File: config.mk
export PLATFORM = ihp-sg13g2
export DESIGN_NAME = cdc_handshake_tx
export DESIGN_NICKNAME = d
export VERILOG_FILES = /design/src/rtl/cdc_pkg.sv /design/src/rtl/cdc_sync_bit_rstn.sv /design/src/rtl/cdc_handshake_tx.sv
export SDC_FILE = /design/constraint.sdc
export NUM_CORES = 1
export LEC_CHECK = 0
export BUFFER_PORTS_ARGS = -buffer_cell sg13g2_buf_2
export CAP_MARGIN = 10
export CORE_MARGIN = 20
export CORE_UTILIZATION = 42
export CTS_BUF_LIST = sg13g2_buf_2
export CTS_CLUSTER_SIZE = 6
export DETAILED_ROUTE_END_ITERATION = 12
export GPL_TIMING_DRIVEN = 1
export PLACE_DENSITY = 0.69
export SLEW_MARGIN = 20
export SYNTH_ARGS = -nofsm -noshare
export SYNTH_HDL_FRONTEND = slang
export SYNTH_HIERARCHICAL = 1
export SYNTH_SLANG_ARGS = --single-unit
File: constraint.sdc
create_clock -name clk -period 1.3 [get_ports clk]
set_input_delay 0.26 -clock clk [delete_from_list [all_inputs] [get_ports clk]]
set_output_delay 0.26 -clock clk [all_outputs]
set_load 0.005 [all_outputs]
File: src/rtl/cdc_pkg.sv
// Shared types and constants for the toggle req/ack CDC handshake blocks.
// Contents: hs_tx_state_t source FSM states, CDC_MIN_STAGES synchronizer floor.
package cdc_pkg;

    typedef enum logic {
        IDLE,
        WAIT_ACK
    } hs_tx_state_t;

    localparam int CDC_MIN_STAGES = 2;

endpackage

File: src/rtl/cdc_sync_bit_rstn.sv
// Single-bit N_STAGE flop synchronizer with synchronous active-low reset.
// Ports: clk, rst_n, d (async input), q (synchronized output).
module cdc_sync_bit_rstn
    import cdc_pkg::*;
#(
    parameter int N_STAGE = 2
) (
    input  logic clk,
    input  logic rst_n,
    input  logic d,
    output logic q
);

    if (N_STAGE < CDC_MIN_STAGES) begin : g_depth_chk
        $error("cdc_sync_bit_rstn: N_STAGE below CDC_MIN_STAGES");
    end

    (* ASYNC_REG = "TRUE" *) logic [N_STAGE-1:0] sync_q;

    always_ff @(posedge clk) begin
        if (!rst_n) begin
            sync_q <= '0;
        end else begin
            sync_q <= {sync_q[N_STAGE-2:0], d};
        end
    end

    assign q = sync_q[N_STAGE-1];

endmodule

File: src/rtl/cdc_handshake_tx.sv
// Source end of a two-phase toggle CDC handshake carrying one WIDTH-bit word.
// Ports: clk, rst_n; s_data/s_valid/s_ready upstream; xfer_data/req_toggle
// to destination; ack_toggle from destination; busy, done, xfer_count,
// err_spurious status.
module cdc_handshake_tx
    import cdc_pkg::*;
#(
    parameter int WIDTH   = 32,
    parameter int N_STAGE = 2,
    parameter int CNT_W   = 16
) (
    input  logic             clk,
    input  logic             rst_n,
    input  logic [WIDTH-1:0] s_data,
    input  logic             s_valid,
    output logic             s_ready,
    output logic [WIDTH-1:0] xfer_data,
    output logic             req_toggle,
    input  logic             ack_toggle,
    output logic             busy,
    output logic             done,
    output logic [CNT_W-1:0] xfer_count,
    output logic             err_spurious
);

    hs_tx_state_t state_q;
    hs_tx_state_t state_d;
    logic         ack_sync;
    logic         ack_match;
    logic         accept;
    logic         complete;
    logic         spurious;

    cdc_sync_bit_rstn #(
        .N_STAGE(N_STAGE)
    ) u_ack_sync (
        .clk  (clk),
        .rst_n(rst_n),
        .d    (ack_toggle),
        .q    (ack_sync)
    );

    // Destination has caught up when its ack phase equals our req phase.
    assign ack_match = (ack_sync == req_toggle);

    always_comb begin
        state_d  = state_q;
        s_ready  = 1'b0;
        busy     = 1'b0;
        accept   = 1'b0;
        complete = 1'b0;
        spurious = 1'b0;
        unique case (state_q)
            IDLE: begin
                s_ready  = 1'b1;
                accept   = s_valid;
                spurious = !ack_match;
                if (s_valid) begin
                    state_d = WAIT_ACK;
                end
            end
            WAIT_ACK: begin
                busy     = 1'b1;
                complete = ack_match;
                if (ack_match) begin
                    state_d = IDLE;
                end
            end
            default: state_d = IDLE;
        endcase
    end

    always_ff @(posedge clk) begin
        if (!rst_n) begin
            state_q      <= IDLE;
            xfer_data    <= '0;
            req_toggle   <= 1'b0;
            done         <= 1'b0;
            xfer_count   <= '0;
            err_spurious <= 1'b0;
        end else begin
            state_q <= state_d;
            done    <= complete;
            // Data and req flip on the same edge so data is never newer.
            if (accept) begin
                xfer_data  <= s_data;
                req_toggle <= ~req_toggle;
            end
            if (complete) begin
                xfer_count <= xfer_count + CNT_W'(1);
            end
            if (spurious) begin
                err_spurious <= 1'b1;
            end
        end
    end

endmodule

Word level (Yosys, flattened, before mapping)
Cells that the tools add are included.
- $add $sub $neg: 1
- reduce and logical (&&, ||, !) cells: 1
- multiplexer cells: 8
- bitwise logic cells: 2
- equal/unequal tests: 1
- operator list (kind ; count):
    16-bit by 1-bit adder with 16-bit output, second input constant ; 1
    1-bit 2-to-1 mux ; 7
    1-bit inverter ; 2
    1-bit one-hot mux with 2 select lines ; 1
    1-bit equality test ; 1
    1-bit zero test ; 1
- word-level logic and storage cells: 20
- bits in registers: 54

Logic depth before layout (Yosys ltp)
Gate-level depths: netlist of run 1.
- depth in word-level cells: 3
- depth in mapped cells: 6
- mapped depth without buffers: 4

Cells and area by module
The synthesis of run 1 kept the hierarchy.
- modules (own cells, without submodules) (module ; instances ; area each (um^2) ; cells each ; sequential area each (um^2)):
    cdc_handshake_tx ; 1 ; 4278.4 ; 243 ; 2547.4
    cdc_sync_bit_rstn ; 1 ; 123.4 ; 5 ; 98.0

Least setup slack after synthesis of run 1
No wires, ideal clock.
- kind: register to register
- start: reg req_toggle
- end: reg xfer_count[11]
- setup slack: 170 ps
- arrival: 1004 ps
- data required time: 1174 ps
- cell stages (with the launch flop): 6
- clock period less this slack: 1130 ps
- buffers on the path: 1
- cells stage by stage: dfrbpq_1 -> xor2_1 -> or4_2 -> buf_2 -> or3_1 -> a21oi_1
- word-level cells in the longest chain between the ends: 2
- ends and longest elaborated chain (what ; line ; source):
    start, declared ; cdc_handshake_tx.sv:18 ; output logic req_toggle,
    start signal, assigned ; cdc_handshake_tx.sv:87 ; req_toggle <= ~req_toggle;
    1-bit equality test ; cdc_handshake_tx.sv:44 ; assign ack_match = (ack_sync == req_toggle);
    1-bit 2-to-1 mux ; cdc_handshake_tx.sv:53 ; unique case (state_q)
    end signal, assigned ; cdc_handshake_tx.sv:90 ; xfer_count <= xfer_count + CNT_W'(1);
    end, declared ; cdc_handshake_tx.sv:22 ; output logic [CNT_W-1:0] xfer_count,
Every way passes these cells.
A chain may end at the register's enable or synchronous reset.

Worst setup path after layout of run 1
- start: reg xfer_count[6]
- end: reg xfer_count[11]
- word-level cells in the longest chain between the ends: 1
- ends and longest elaborated chain (what ; line):
    16-bit by 1-bit adder with 16-bit output ; cdc_handshake_tx.sv:90
Every way passes these cells.

==> results of run 1 <==
## routing by layer
layer | vias up | wire length (um)
Metal5 | - | 0
Metal4 | 0 | 41
Metal2 | 833 | 4921
Metal3 | 8 | 3860
Metal1 | 1126 | -
## flip-flops by register name, summed over array words and instances (netlist names)
name,flops
done,1
u_ack_sync/sync_q,2
err_spurious,1
state_q,1
xfer_data,32
xfer_count,16
req_toggle,1
## cell type report
class | count | area (sq um) | area share, %
Sequential cell | 54 | 2645 | 45.94
Multi-Input combinational cell | 171 | 1600 | 27.79
Timing Repair Buffer | 114 | 990.7 | 17.20
Tie cell | 54 | 391.9 | 6.805
Clock buffer | 9 | 81.65 | 1.418
Inverter | 7 | 38.10 | 0.6616
Clock inverter | 2 | 10.89 | 0.1890
## cell families after synthesis
kind of cell	synth area share, %
buf+inv	3.215
mux	0.8244
xor+xnor	3.957
other cells	0.3298
flops	60.10
simple gates	22.51
compound gates	9.068
## placed cells by master, fill, tap and decap left out, drive strengths merged
cell    synthesis  layout
a21oi          37      37
and2            5       5
and4            2       2
buf            14     123
dfrbpq         54      54
inv             7       9
mux2            2       2
nand2          37      37
nand2b         32      32
nand3           4       4
nand3b          3       3
nand4           2       2
nor2           16      16
nor2b           1       1
nor3            4       4
nor4            4       4
o21ai           7       7
or3             2       2
or4             1       1
tiehi           2      54
xnor2          10      10
xor2            2       2
## where the power goes
group | total [mW] | internal [mW] | switching, mW
registers | 2.35 | 2.32 | 0.0292
logic | 0.280 | 0.142 | 0.139
clock network | 0.479 | 0.143 | 0.336
total | 3.11 | 2.60 | 0.504
## worst max-delay path by stage
stage,startpoint,endpoint,slack [ns],cells past startpoint
6_report,xfer_count[6],xfer_count[11],0.15,4
3_3_place_gp,xfer_count[5],xfer_count[11],0.22,4
2_1_floorplan,req_toggle,xfer_count[11],0.17,5
5_1_grt,state_q,xfer_count[11],0.05,4
4_1_cts,state_q,xfer_count[11],0.15,4
3_5_place_dp,req_toggle,xfer_count[11],0.19,4
## through the flow
stage          instances  hold WS (ns)  cell area (sq um)
3_3_place_gp         400        0.2507               5666
2_1_floorplan        300        0.2486               4779
4_1_cts              411        0.1240               5759
6_report             411        0.1393               5759
3_5_place_dp         400        0.2520               5666
5_1_grt              411       0.09694               5759
==> results.tsv, run 1 <==
metric	value	unit
sequential share of the synthesized area	60.10	%
Vias/cell	4.786	
first-pass GRT wire length	13.38	mm
Syn Area/Cell	17.75	sq um
synthesized instance count	248	
Arr. time, crit path	1.29	ns
initial antenna violation count	0	
FF+latch count, synth	54	
Buf/Inv on CP	0	
HP Start	ack_toggle	
hold depth	2	
clock buffer depth	2	
worst hold endpoint	u_ack_sync/sync_q[0]	
area delta synth->final	30.83	%
class of the most critical setup path	reg2reg	
setup TNS	0	ns
CTS-repair resized insts	0	
Synth warnings	4	
vias in the first global route	2095	
Initial Util	44.01	%
number of port buffers	88	
Max-cap violations	0	
post-CTS setup buffer count	0	
die area	20270	sq um
Max VDD drop	4462	uV
r2r endpoint	xfer_count[11]	
global placement routability congestion	0.5072	
routed length per instance	21.46	um
worst hold path type	in2reg	
critical path peak fanout	7	
DRT Pass-1 Iters	4	
Filler cells	590	
Ports	89	
Post-route DRC	0	
Initial DRC Count	62	
clock sinks	54	
CP max stage cell	or4_2	
max-fanout violation count	0	
worst slack, placed	0.1853	ns
Main synth FF type	dfrbpq_1	
Worst R2R Path Depth	4	
Netlist cell types	25	
RSZ-0062 raised after global routing	no	
Detail Placement HPWL	7.212	mm
Final Skew	0.009967	ns
outcome	finished, final reports clean	
Core Rows	26	
Worst R2R Setup Slack	0.15	ns
commonest cells in the netlist	dfrbpq_1 (54), a21oi_1 (37), nand2_1 (36)	
H-Tree Depth	3	
Global Route Metal4 Usage	0	%
die height	142.4	um
crit-path cells	nand4_1 > or4_2 > or3_1 > a21oi_1	
Crit. End Element	flop	
final setup margin	0.1453	ns
RR Startpoint	xfer_count[6]	
Remaining Overflow, GRT	0	
Slew Viols, Final	0	
Tap Cells	0	
Post-layout nets	447	
final hold violations	0	
share of cells above drive strength 1	24.82	%
largest net degree at the start of global routing	9	
PwrDens	539.6	nW/um^2
Clock Latency Late Sink	0.26	ns
leakage	281.6	nW
busiest grt layer	Metal2	
Layout Utilization	57.58	%
Power Total	3.108	mW
most frequent cell after synthesis	dfrbpq_1	
clk slew on worst S/H paths	0.08	ns
Global Route Usage Sum	6.051	%
TritonCTS clock tree	built	
GRT Metal2 Usage	15.56	%
ANT cells	0	
fin crit share	88.82	%
root buffer cell	buf_2	
via count	1967	
Slew headroom	91.55	%
DIE WIDTH	142.4	um
Max stage delay on crit path	0.34	ns
Post-Route WL	8.822	mm
startpoint types	flop	
Finish-stage setup viols	0	
Worst EP required	1.43	ns
DRT antenna net count	0	
Final min period	1.155	ns
FMAX	0.8660	GHz
hold_buf cts	0	
Synth area leader	dfrbpq_1	
Least-Margin Pin Slew	0.2119	ns
Yosys top cell area share	60.10	%
synth top area cells	dfrbpq_1 (60%), a21oi_1 (7.6%), nand2b_1 (6.6%)	
synthesized area	4402	sq um
Core ar.	10000	sq um
family with the most delay on the worst path	simple AND/OR/NAND/NOR gates	
CTS Buf Count	9	
Metal3 Use GR	9.394	%
Note: power is estimated with default switching activity, not from simulation.
==> run 2: changes to the inputs <==
--- a/config.mk
+++ b/config.mk
@@ -13,7 +13,7 @@
 export CTS_CLUSTER_SIZE = 6
 export DETAILED_ROUTE_END_ITERATION = 12
 export GPL_TIMING_DRIVEN = 1
-export PLACE_DENSITY = 0.69
+export PLACE_DENSITY = 0.72
 export SLEW_MARGIN = 20
 export SYNTH_ARGS = -nofsm -noshare
 export SYNTH_HDL_FRONTEND = slang
==> constraint.sdc (replaced) <==
create_clock -name clk -period 0.95 [get_ports clk]
set_input_delay 0.19 -clock clk [delete_from_list [all_inputs] [get_ports clk]]
set_output_delay 0.19 -clock clk [all_outputs]
set_load 0.005 [all_outputs]
==> results.tsv, run 2 (synthesized netlist as in run 1, its figures left out) <==
metric	value	unit	change
CP max stage cell	or4_2		unchanged
vias in the first global route	2275		was 2095
Initial DRC Count	102		was 62
PwrDens	702.4	nW/um^2	was 539.6 nW/um^2
Max-cap violations	0		unchanged
hold_ws	0.06540	ns	was 0.1393 ns
NetSw	733.6	uW	was 504.4 uW
outcome	complete, but fails checks		was finished, final reports clean
max FFs per register	32		unchanged
final setup margin	-0.07842	ns	was 0.1453 ns
Slew headroom	90.23	%	was 91.55%
fin crit share	108.3	%	was 88.82%
clock sinks	54		unchanged
Core Rows	26		unchanged
DIE WIDTH	142.4	um	unchanged
Max stage delay on crit path	0.31	ns	was 0.34 ns
Logic pwr share	11.7	%	was 9.0%
leakage	259.3	nW	was 281.6 nW
commonest non-fill, non-tap cells in the layout	buf_2 (112), tiehi (54), dfrbpq_1 (51)		was buf_2 (99), dfrbpq_1 (54), tiehi (54)
die height	142.4	um	unchanged
Max VDD drop	6646	uV	was 4462 uV
first-pass GRT wire length	14.08	mm	was 13.38 mm
CTS Buf Count	9		unchanged
FMAX	0.9724	GHz	was 0.8660 GHz
startpoint types	flop		unchanged
failing checks	negative setup slack		
Core ar.	10000	sq um	unchanged
Worst EP required	1.10	ns	was 1.43 ns
Power Total	4.477	mW	was 3.108 mW
Initial Util	44.01	%	unchanged
hold_buf cts	0		unchanged
Layout Utilization	63.73	%	was 57.58%
root buffer cell	buf_2		unchanged
die area	20270	sq um	unchanged
Most flops, register	xfer_data		unchanged
DP Area	6042	sq um	was 5666 sq um
H-Tree Depth	3		unchanged
Vias/cell	4.694		was 4.786
RSZ-0062 raised after global routing	yes		was no
Tap Cells	0		unchanged
crit-path cells	nand3_1 > buf_4 > or4_2 > or3_1 > a21oi_2		was nand4_1 > or4_2 > or3_1 > a21oi_1
largest net degree at the start of global routing	9		unchanged
Switching Share	16.39	%	was 16.23%
Remaining Overflow, GRT	0		unchanged
area delta synth->final	44.81	%	was 30.83%
Least-Margin Pin Slew	0.2449	ns	was 0.2119 ns
fin area	6374	sq um	was 5759 sq um
Crit. End Element	flop		unchanged
critical path peak fanout	7		unchanged
Ports	89		unchanged
global placement routability congestion	0.5089		was 0.5072
routed length per instance	21.03	um	was 21.46 um
DR WL Metal3	4.020	mm	was 3.860 mm
Detail Placement HPWL	7.591	mm	was 7.212 mm
sequential share of power	71.6	%	was 75.5%
clk slew on worst S/H paths	0.08	ns	about the same
class of the most critical setup path	reg2reg		unchanged
TritonCTS clock tree	built		unchanged
Arr. time, crit path	1.18	ns	was 1.29 ns
share of cells above drive strength 1	31.93	%	was 24.82%
Post-layout nets	483		was 447
setup TNS	-0.5656	ns	was 0 ns
Clock Latency Late Sink	0.26	ns	about the same
Slew Viols, Final	0		unchanged
ANT cells	0		unchanged
Worst R2R Path Depth	5		was 4
initial antenna violation count	0		unchanged
Post-Route WL	9.486	mm	was 8.822 mm
max-fanout violation count	0		unchanged
Global Route Usage Sum	6.334	%	was 6.051%
number of port buffers	88		unchanged
Finish-stage setup viols	11		was 0
DRT antenna net count	0		unchanged
Metal4 WL	224	um	was 41 um
DRT Pass-1 Iters	4		unchanged
wl on Metal2	5.240	mm	was 4.921 mm
commonest non-fill, non-tap cell in the layout	buf_2		unchanged
via count	2117		was 1967
Final Skew	0.01147	ns	was 0.009967 ns
hold depth	2		unchanged
Clock power frac	16.7	%	was 15.4%
top flop regs	xfer_data (32), xfer_count (16), u_ack_sync/sync_q (2)		unchanged
clock buffer depth	2		unchanged
Final min period	1.028	ns	was 1.155 ns
Post-route DRC	0		unchanged
worst hold path type	in2reg		unchanged
final hold violations	0		unchanged
cell internal pwr	3.743	mW	was 2.603 mW
==> run 2: power groups by stage <==
stage	Clock, mW	Combinational, mW	Sequential (mW)
after CTS	0.782	0.492	3.20
after global placement	0	0.465	3.27
after global routing	0.847	0.575	3.20
final	0.747	0.524	3.21
after floorplan	0	0.191	3.28
after detailed placement	0	0.473	3.28
==> run 2: final cells by class <==
class	count	area, sq um
flip-flops and latches	54	2651
tie cells	54	391.9
clock inverters	2	10.89
clock buffers	13	117.9
inverters	7	39.92
fillers	534	3627
repair buffers	150	1484
multi-input cells	171	1678
==> run 2: per-stage QoR <==
stage / setup WS, ns / std cells
after floorplan: -0.1075 / 300
after global placement: -0.06974 / 427
after detailed placement: -0.08011 / 427
after global routing: -0.1396 / 451
final: -0.07842 / 451
after CTS: -0.07018 / 446
==> run 2: worst max-delay path, delay by kind of cell, from the launching register on <==
kind            cells  cell delay (ns)
simple gates        3             0.55
flops               1             0.21
buf+inv             1             0.10
compound gates      1             0.05
==> run 2: what timing repair did <==
| item | 4_1_cts | 5_1_grt |
|---|---|---|
| gates resized for setup | 9 | 18 |
| gates cloned | 0 | 0 |
| setup buffers | 4 | 6 |
| setup endpoints to repair | 12 | 19 |
| pin swaps | 6 | 17 |
==> run 2: routing by layer <==
metal / track usage [%] / vias to the layer above / part of all wire [%]
Metal1: - / 1199 / -
Metal4: 0 / 0 / 2.4
Metal5: 0 / - / 0
Metal2: 16.02 / 887 / 55
Metal3: 10.03 / 31 / 42
==> run 2: worst paths after layout <==
| kind | from | end | slack, ns |
|---|---|---|---|
| max reg2reg | xfer_count[1] | xfer_count[11] | -0.08 |
| max | xfer_count[1] | xfer_count[11] | -0.08 |
| min | ack_toggle | u_ack_sync/sync_q[0] | 0.07 |
| min reg2reg | u_ack_sync/sync_q[0] | u_ack_sync/sync_q[1] | 0.27 |
